[config.mk]
export PLATFORM = asap7
export DESIGN_NAME = wb_arbiter
export DESIGN_NICKNAME = d
export VERILOG_FILES = /design/src/rtl/wb_arbiter_pkg.sv /design/src/rtl/wb_arbiter_rr_arbiter.sv /design/src/rtl/wb_arbiter.sv
export SDC_FILE = /design/constraint.sdc
export NUM_CORES = 1
export LEC_CHECK = 0
export ABC_AREA = 1
export ABC_CLOCK_PERIOD_IN_PS = 980
export BUFFER_PORTS_ARGS = -buffer_cell BUFx4_ASAP7_75t_R
export CORE_UTILIZATION = 49
export CORNER = TC
export DETAILED_ROUTE_END_ITERATION = 10
export PLACE_DENSITY = 0.87
export SYNTH_ARGS = -nofsm -noshare
export SYNTH_HDL_FRONTEND = slang
export SYNTH_HIERARCHICAL = 1
export SYNTH_MINIMUM_KEEP_SIZE = 0
export SYNTH_SLANG_ARGS = --single-unit
export TNS_END_PERCENT = 1
[constraint.sdc]
# times in ps, capacitances in fF
create_clock -name clk -period 980 [get_ports clk]
set_input_delay 98 -clock clk [delete_from_list [all_inputs] [get_ports clk]]
set_output_delay 98 -clock clk [all_outputs]
set_load 1 [all_outputs]
[src/rtl/wb_arbiter_pkg.sv]
// Shared constants for the write-back arbiter: register-file geometry,
// the default data width and the hard-wired zero register index.
package wb_arbiter_pkg;

   localparam int NUM_REGS     = 32;
   localparam int REG_IDX_W    = $clog2(NUM_REGS);
   localparam int XLEN_DEFAULT = 64;

   localparam logic [REG_IDX_W-1:0] REG_ZERO = '0;

   // x0 is architecturally constant and must never be written or forwarded.
   function automatic logic is_zero_reg(input logic [REG_IDX_W-1:0] idx);
      return idx == REG_ZERO;
   endfunction

endpackage

[src/rtl/wb_arbiter_rr_arbiter.sv]
// Round-robin grant selection: search starts at ptr_i, goes up in index and
// wraps to 0; the first asserted request wins. Output is one-hot or zero.
module rr_arbiter #(
   parameter int N     = 3,
   parameter int PTR_W = (N > 1) ? $clog2(N) : 1
) (
   input  logic [N-1:0]     req_i,
   input  logic [PTR_W-1:0] ptr_i,
   output logic [N-1:0]     gnt_o
);

   logic found;

   // Two passes: indices at/above the pointer first, then the wrapped ones.
   always_comb begin
      gnt_o = '0;
      found = 1'b0;
      for (int j = 0; j < N; j++) begin
         if (!found && req_i[j] && (j >= int'(ptr_i))) begin
            gnt_o[j] = 1'b1;
            found    = 1'b1;
         end
      end
      for (int j = 0; j < N; j++) begin
         if (!found && req_i[j] && (j < int'(ptr_i))) begin
            gnt_o[j] = 1'b1;
            found    = 1'b1;
         end
      end
   end

endmodule

[src/rtl/wb_arbiter.sv]
// Write-back arbiter: NREQ requesters compete for one register-file write
// port. Grants are round-robin and combinational; the winning write is
// registered and presented on rf_* one cycle later.
// Optional macro WB_FWD_EN adds a bypass of the in-flight write onto two
// register-file read operands.
//
// Handshake: a requester transfers when req_valid[i] and req_ready[i] are
// both high at a posedge. req_ready never depends on req_ready of others
// or on data; it is one-hot or zero, zero during reset or freeze, and
// only ever high for a requester whose req_valid is high.
module wb_arbiter
   import wb_arbiter_pkg::*;
#(
   parameter int NREQ = 3,
   parameter int XLEN = XLEN_DEFAULT
) (
   input  logic                       clk,
   input  logic                       rst,
   input  logic                       freeze,
   input  logic [NREQ-1:0]            req_valid,
   output logic [NREQ-1:0]            req_ready,
   input  logic [NREQ*REG_IDX_W-1:0]  req_rd,
   input  logic [NREQ*XLEN-1:0]       req_wd,
   output logic                       rf_we,
   output logic [REG_IDX_W-1:0]       rf_rd,
   output logic [XLEN-1:0]            rf_wd,
   output logic                       busy
`ifdef WB_FWD_EN
   ,
   input  logic [REG_IDX_W-1:0]       fwd_rs1,
   input  logic [REG_IDX_W-1:0]       fwd_rs2,
   input  logic [XLEN-1:0]            rf_rd1,
   input  logic [XLEN-1:0]            rf_rd2,
   output logic [XLEN-1:0]            op_rd1,
   output logic [XLEN-1:0]            op_rd2
`endif
);

   localparam int PTR_W = (NREQ > 1) ? $clog2(NREQ) : 1;

   logic [PTR_W-1:0]     ptr_q, ptr_d;
   logic                 rf_we_q, rf_we_d;
   logic [REG_IDX_W-1:0] rf_rd_q, rf_rd_d;
   logic [XLEN-1:0]      rf_wd_q, rf_wd_d;

   logic [NREQ-1:0]      req_masked;
   logic [NREQ-1:0]      gnt;
   logic                 xfer;
   logic [PTR_W-1:0]     gnt_idx;
   logic [REG_IDX_W-1:0] sel_rd;
   logic [XLEN-1:0]      sel_wd;

   // Nothing may be granted while in reset or frozen.
   assign req_masked = (rst || freeze) ? '0 : req_valid;

   rr_arbiter #(
      .N     (NREQ),
      .PTR_W (PTR_W)
   ) u_rr (
      .req_i (req_masked),
      .ptr_i (ptr_q),
      .gnt_o (gnt)
   );

   assign req_ready = gnt;
   assign xfer      = |gnt;

   // Mux the granted requester's index and data onto the write path.
   always_comb begin
      gnt_idx = '0;
      sel_rd  = '0;
      sel_wd  = '0;
      for (int j = 0; j < NREQ; j++) begin
         if (gnt[j]) begin
            gnt_idx = PTR_W'(j);
            sel_rd  = req_rd[j*REG_IDX_W +: REG_IDX_W];
            sel_wd  = req_wd[j*XLEN +: XLEN];
         end
      end
   end

   // Next-state: capture a granted write (x0 writes are consumed but
   // suppressed), advance the pointer past the winner, else hold.
   always_comb begin
      rf_we_d = 1'b0;
      rf_rd_d = rf_rd_q;
      rf_wd_d = rf_wd_q;
      ptr_d   = ptr_q;
      if (xfer) begin
         rf_we_d = !is_zero_reg(sel_rd);
         rf_rd_d = sel_rd;
         rf_wd_d = sel_wd;
         ptr_d   = (gnt_idx == PTR_W'(NREQ-1)) ? '0 : gnt_idx + 1'b1;
      end
   end

   // Output registers and priority pointer; reset cancels any pending write.
   always_ff @(posedge clk) begin
      if (rst) begin
         rf_we_q <= 1'b0;
         rf_rd_q <= '0;
         rf_wd_q <= '0;
         ptr_q   <= '0;
      end else begin
         rf_we_q <= rf_we_d;
         rf_rd_q <= rf_rd_d;
         rf_wd_q <= rf_wd_d;
         ptr_q   <= ptr_d;
      end
   end

   assign rf_we = rf_we_q;
   assign rf_rd = rf_rd_q;
   assign rf_wd = rf_wd_q;
   assign busy  = rf_we_q;

`ifdef WB_FWD_EN
   // Bypass the write being presented this cycle onto matching operands.
   always_comb begin
      op_rd1 = rf_rd1;
      op_rd2 = rf_rd2;
      if (rf_we_q && (rf_rd_q == fwd_rs1) && !is_zero_reg(fwd_rs1)) begin
         op_rd1 = rf_wd_q;
      end
      if (rf_we_q && (rf_rd_q == fwd_rs2) && !is_zero_reg(fwd_rs2)) begin
         op_rd2 = rf_wd_q;
      end
   end
`endif

endmodule

==> impl_metrics.tcl, run 1 <==
set metrics [dict create \
    ctsResizeCount 0 \
    cp_slowest_cell "NOR2x2" \
    max_stage_delay_ps 116 \
    endpoint_kind "register" \
    wl_m4_um 261 \
    io_pins 287 \
    routedWlPerCell_um 2.124 \
    layout_common_cells "BUFx4 (295), OA21x2 (128), INVx1 (78)" \
    critical_path_class "input pin to register" \
    cts_sinks 72 \
    setup_viol 0 \
    synth.distinct_cells 25 \
    grt_usage_pct 12.63 \
    drtIter0Drc 108 \
    cp_common_cell "INVx2" \
    postCtsSetupRepairBufs 0 \
    die_w_um 13.20 \
    die_y_um 13.20 \
    fin_worst_skew_ps 3.355 \
    firstDrtPassIters 3 \
    synth_comb_area_leader "compound AO/OA/AOI/OAI gates" \
    final_common_cell "BUFx4" \
    nets 981 \
    path_max_fanout 71 \
    p_leak_nw 87.00 \
    cts-htree-levels 3 \
    n_antenna_cell 0 \
    via_per_inst 6.827 \
    synthAdderAreaFrac_pct 0 \
    gp_congestion 0.5482 \
    synthSimpleGateAreaFrac_pct 6.380 \
    hold_violations 0 \
    grt_overflow_total 0 \
    place_ws_ps 279.0 \
    synthCells 512 \
    arrival_ps 693 \
    fmax_mhz 1553 \
    initial_core_util_pct 49.92 \
    synth_compound_area_share_pct 47.34 \
    num_rows 41 \
    drv_cap 0 \
    cp-start-kind "input pin" \
    ant_nets 0 \
    ir_drop_v 0.001803 \
    wl_m2_um 577 \
    hold_path_class "input pin to register" \
    numCtsBuffers 9 \
    die_area_um2 174.2 \
    cpLargestDelayFamily "buffers and inverters" \
    clkLatencyLatePin_ps 62 \
    rsz0062_at_grt "no" \
    slew_violations 0 \
    avgSynthCellArea_um2 0.1201 \
    cts_tree "built" \
    cp.required_ps 1030 \
    slew_headroom_pct 21.55 \
    power.density_nw_per_um2 2958 \
    period_minus_slack_ps 643.9 \
    yosysWarningCount 33 \
    root_buffer "BUFx4" \
    path_cells "BUFx4, INVx2, AND3x1, INVx2, NOR2x2, INVx2, NAND2x1, OAI21x1, BUFx3, NOR2x2, NAND2x2, INVx2, AO21x1, OA21x2" \
    hpwl_mm 1.408 \
    grt_max_degree 72 \
    clk_path_buf_depth 2 \
    area_growth_pct 48.98 \
    ys_seq_elements 72 \
    drive_gt1_share_pct 58.73 \
    tightest_slew_ps 251.0 \
    status "finished clean" \
    layout_worst_path_cycle_share_pct 65.71 \
    dr_wl_m3_um 802 \
    clkTransAtPathRegs_ps 22 \
    routed_wl_mm 1.816 \
    synthesis.area_um2 61.47 \
    cp.buffers_inverters 6 \
    cts_hold_buf 0 \
    ys_seq_area_share_pct 34.16 \
    port_buffers 286 \
    syn-num-nets 725 \
    fin_ws_ps 336.1 \
    setup_tns_ps 0 \
    grt_pass1_wl_mm 2.832 \
    vias 5837 \
    synth-xor-area-share_pct 0 \
    grt_pass1_vias 5827 \
    nFillCells 644 \
    drc 0 \
    core_um2 123.1 \
]
synthesized netlist by cell type (all sizes together):
library cell | count | area [um2]
AO21 | 68 | 5.963
AND2 | 8 | 0.6998
AND3 | 4 | 0.3499
DFFHQN | 72 | 21.00
OR3 | 1 | 0.08748
OAI21 | 4 | 0.4666
NAND3 | 6 | 0.9623
INV | 84 | 3.747
AO22 | 63 | 8.267
NOR2 | 8 | 0.8165
OA211 | 1 | 0.1166
NAND2 | 9 | 0.8456
AOI221 | 1 | 0.2041
BUF | 46 | 3.703
OA21 | 128 | 13.06
AOI22 | 3 | 0.4374
NOR3 | 1 | 0.1604
AOI21 | 5 | 0.5832
per-stage QoR:
| step | util (%) | instance area, um2 | power (mW) | hold slack (ps) | cells |
|---|---|---|---|---|---|
| 6_report | 74.37 | 91.58 | 0.2709 | 52.92 | 855 |
| 5_1_grt | 74.37 | 91.58 | 0.2793 | 49.76 | 855 |
| 4_1_cts | 74.37 | 91.58 | 0.2718 | 50.96 | 855 |
| 3_5_place_dp | 72.92 | 89.80 | 0.2130 | 62.22 | 839 |
| 3_3_place_gp | 72.92 | 89.80 | 0.2117 | 60.34 | 839 |
| 2_1_floorplan | - | 61.47 | 0.1694 | 57.84 | 512 |
worst reg2reg max path, stage delays in order, from the launching register on:
cell      delay, ps
DFFHQNx1         52
INVx1            36
NOR2x2           30
INVx2            12
NAND2x1          10
OAI21x1          17
BUFx3            48
NOR2x2          122
NAND2x2          44
INVx2            92
AO21x1           64
OA21x2           25
power by group:
group          internal, mW  total (mW)  switching [mW]  leakage [nW]
Combinational        0.0665       0.105          0.0388          68.6
Clock                0.0311      0.0613          0.0302          2.17
Sequential            0.101       0.104         0.00288          16.3
sequential cells by signal (all words and copies together) (netlist names):
name   cells
busy       1
rf_rd      5
ptr_q      2
rf_wd     64
kinds of logic after synthesis:
kind of cell | Yosys count
AO/OA/AOI/OAI | 273
buffers and inverters | 130
flip-flops | 72
AND/OR/NAND/NOR | 37
worst paths after layout:
| kind | end | depth (start not counted) | startpoint | slack (ps) |
|---|---|---|---|---|
| max | rf_wd[18] | 14 | rst | 336 |
| min | rf_wd[44] | 2 | rst | 53 |
| max reg2reg | rf_wd[3] | 11 | ptr_q[1] | 426 |
| min reg2reg | rf_wd[44] | 1 | rf_wd[44] | 63 |
layer usage:
layer	vias up	share of wire (%)	global-route usage (%)
M2	2880	32	24.06
M4	187	14	7.458
M7	-	0	0
M3	495	44	23.67
M1	2275	-	-
M5	0	9.6	7.521
M6	0	0	0
layout make-up:
class	count	area, um2	area share [%]
multi-input combinational	310	33.02	36.06
timing repair buffer	291	29.63	32.35
sequential	72	21.00	22.93
inverter	84	3.762	4.108
tap	82	2.391	2.611
clock buffer	15	1.706	1.863
clock inverter	1	0.07290	0.07961
Note: power is estimated with default switching activity, not from simulation.
==> run 2: changes to the inputs <==
- ABC_AREA: 1 -> 0
- ABC_CLOCK_PERIOD_IN_PS: 980 -> 640
- CORE_UTILIZATION: 49 -> 46
- PLACE_DENSITY: 0.87 -> 0.82
- clock period: 980 -> 640 ps (I/O delays scaled with it)
==> impl_metrics.tcl, run 2 <==
set metrics [dict create \
    synth.distinct_cells 26 \
    setup_tns_ps 0 \
    drv_cap 0 \
    grt-busiest-layer "M2" \
    stdcell_area_um2 92.71 \
    port_buffers 286 \
    fin_worst_skew_ps 3.933 \
    path_max_fanout 72 \
    critical_path_class "register to register" \
    ys_async_sr_fraction_pct 0 \
    cts-htree-levels 3 \
    drive_gt1_share_pct 43.79 \
    wl_m2_um 604 \
    die_w_um 13.69 \
    timing.rr.end "rf_rd[1]" \
    clkLatencyLatePin_ps 62 \
    slew_violations 0 \
    drtIter0Drc 172 \
    dr_wl_m3_um 783 \
    cts_sinks 72 \
    p_leak_nw 83.13 \
    tightest_slew_ps 176.5 \
    root_buffer "BUFx4" \
    synth_most_common_cell "INVx1" \
    grt_max_degree 73 \
    area_growth_pct 47.40 \
    ctsResizeCount 0 \
    seq_area_um2 21.00 \
    r2r_start "ptr_q[0]" \
    power.density_nw_per_um2 3902 \
    use_m2_pct 24.04 \
    postCtsSetupRepairBufs 0 \
    hold_depth 3 \
    synth_area_leaders "DFFHQNx1 (33%), AO221x1 (15%), OAI22x1 (15%)" \
    syn-num-nets 717 \
    layout_common_cells "BUFx4 (295), INVx1 (141), DFFHQNx1 (72)" \
    yosysWarningCount 33 \
    vias 5870 \
    synth_flop_cell "DFFHQNx1" \
    arrival_ps 486 \
    routedWlPerCell_um 2.134 \
    grt_pass1_wl_mm 2.883 \
    ys_seq_area_share_pct 33.38 \
    firstDrtPassIters 5 \
    largest_reg_flops 64 \
    min-delay-start "req_wd[101]" \
    routed_wl_mm 1.816 \
    gp_congestion 0.5739 \
    post-route-util_pct 68.46 \
    via_per_inst 6.898 \
    use_m3_pct 21.13 \
    hold_slack_ps 29.45 \
    setup_viol 0 \
    endpoint_kind "register" \
    num_rows 43 \
    clk_path_buf_depth 2 \
    grt_use_m4_pct 6.868 \
    ir_drop_v 0.001708 \
    synthCells 504 \
    grt_pass1_vias 5818 \
    io_pins 287 \
    nets 975 \
    ant_nets 0 \
    nFillCells 727 \
    wl_m4_um 266 \
    synthesis.area_um2 62.90 \
    grt_usage_pct 11.86 \
    cp.required_ps 692 \
    rsz0062_at_grt "no" \
    fmax_mhz 2305 \
    clkTransAtPathRegs_ps 23 \
    die_area_um2 187.5 \
    avgSynthCellArea_um2 0.1248 \
    multi_input_area_um2 31.57 \
    hold_path_class "input pin to register" \
    grt_overflow_total 0 \
    timing.reg2reg.setup_slack_ps 206 \
    yosysTopAreaCellShare_pct 33.38 \
    initial_core_util_pct 46.45 \
    cts_tree "built" \
    final_common_cell "BUFx4" \
    synth_top_cells_by_count "INVx1 (141), DFFHQNx1 (72), AO221x1 (64), AOI21x1 (64), OAI22x1 (64)" \
    status "finished clean" \
    cp-start-kind "register" \
    ys_seq_elements 72 \
    reg2regPathDepth 9 \
    postPlaceCellArea_um2 91.26 \
    cts_hold_buf 0 \
    synth_top_cell_by_area "DFFHQNx1" \
    period_minus_slack_ps 433.8 \
    hold_violations 0 \
    n_antenna_cell 0 \
    slew_headroom_pct 44.83 \
    drc 0 \
    hpwl_mm 1.397 \
    die_y_um 13.69 \
    core_um2 135.4 \
    hold_end "rf_wd[37]" \
    layout_worst_path_cycle_share_pct 67.78 \
    numCtsBuffers 9 \
]
[run 2: cell count changes after synthesis, moves of 6 or more]
cell	delta
AO21x1	-57
AO221x1	+64
AO22x1	-57
AOI21x1	+59
BUFx2	-8
INVx1	+62
NAND2x1	-8
NAND3x1	-6
OA21x2	-124
OAI22x1	+64
[run 2: cells by family (layout without fill, tap and decap cells)]
group / Yosys count / after routing / share of synthesized area (%)
AOI/OAI and AO/OA: 218 / 218 / 46.43
buffers and inverters: 189 / 450 / 16.43
DFF: 72 / 72 / 33.38
and+or+nand+nor: 25 / 25 / 3.755
[run 2: layer usage]
layer | vias to the layer above | part of all wire, %
M1 | 2268 | -
M2 | 2898 | 33
M3 | 527 | 43
M4 | 177 | 15
M5 | 0 | 8.9
M6 | 0 | 0
M7 | - | 0
[run 2: area by class of cell]
type                    instances  share of cell area [%]
well taps                      86                   2.705
repair buffers                291                   32.08
clock buffers                  14                   1.573
multi-input cells             243                   34.05
inverters                     145                   6.951
flip-flops and latches         72                   22.65
[run 2: stage by stage]
step | power (mW) | instances | worst slack (ps)
final | 0.3617 | 851 | 206.2
after CTS | 0.3633 | 851 | 207.8
after floorplan | 0.2211 | 504 | 242.0
after global placement | 0.2827 | 837 | 161.5
after global routing | 0.3737 | 851 | 187.3
after detailed placement | 0.2842 | 837 | 153.0
[run 2: critical path, cell delays in order, from the launching register on]
cell,delay [ps]
DFFHQNx1,52
INVx1,20
INVx3,15
AO21x1,20
AOI221x1,44
INVx3,25
BUFx6f,67
AND3x4,96
AO22x1,46
AND2x2,21
[run 2: worst max path at each step]
stage | start | to | slack (ps) | cells past startpoint
2_1_floorplan | rst | rf_wd[41] | 242 | 11
3_3_place_gp | rst | rf_rd[4] | 162 | 10
3_5_place_dp | rst | rf_rd[1] | 153 | 10
4_1_cts | ptr_q[0] | rf_rd[1] | 208 | 9
5_1_grt | ptr_q[0] | rf_wd[7] | 187 | 9
6_report | ptr_q[0] | rf_rd[1] | 206 | 9
[run 2: power breakdown]
part	internal, mW	switching, mW	leakage (nW)
sequential	0.151	0.00669	16.3
combinational	0.0716	0.0496	65.1
clock	0.0392	0.0438	1.72
total	0.261	0.100	83.1
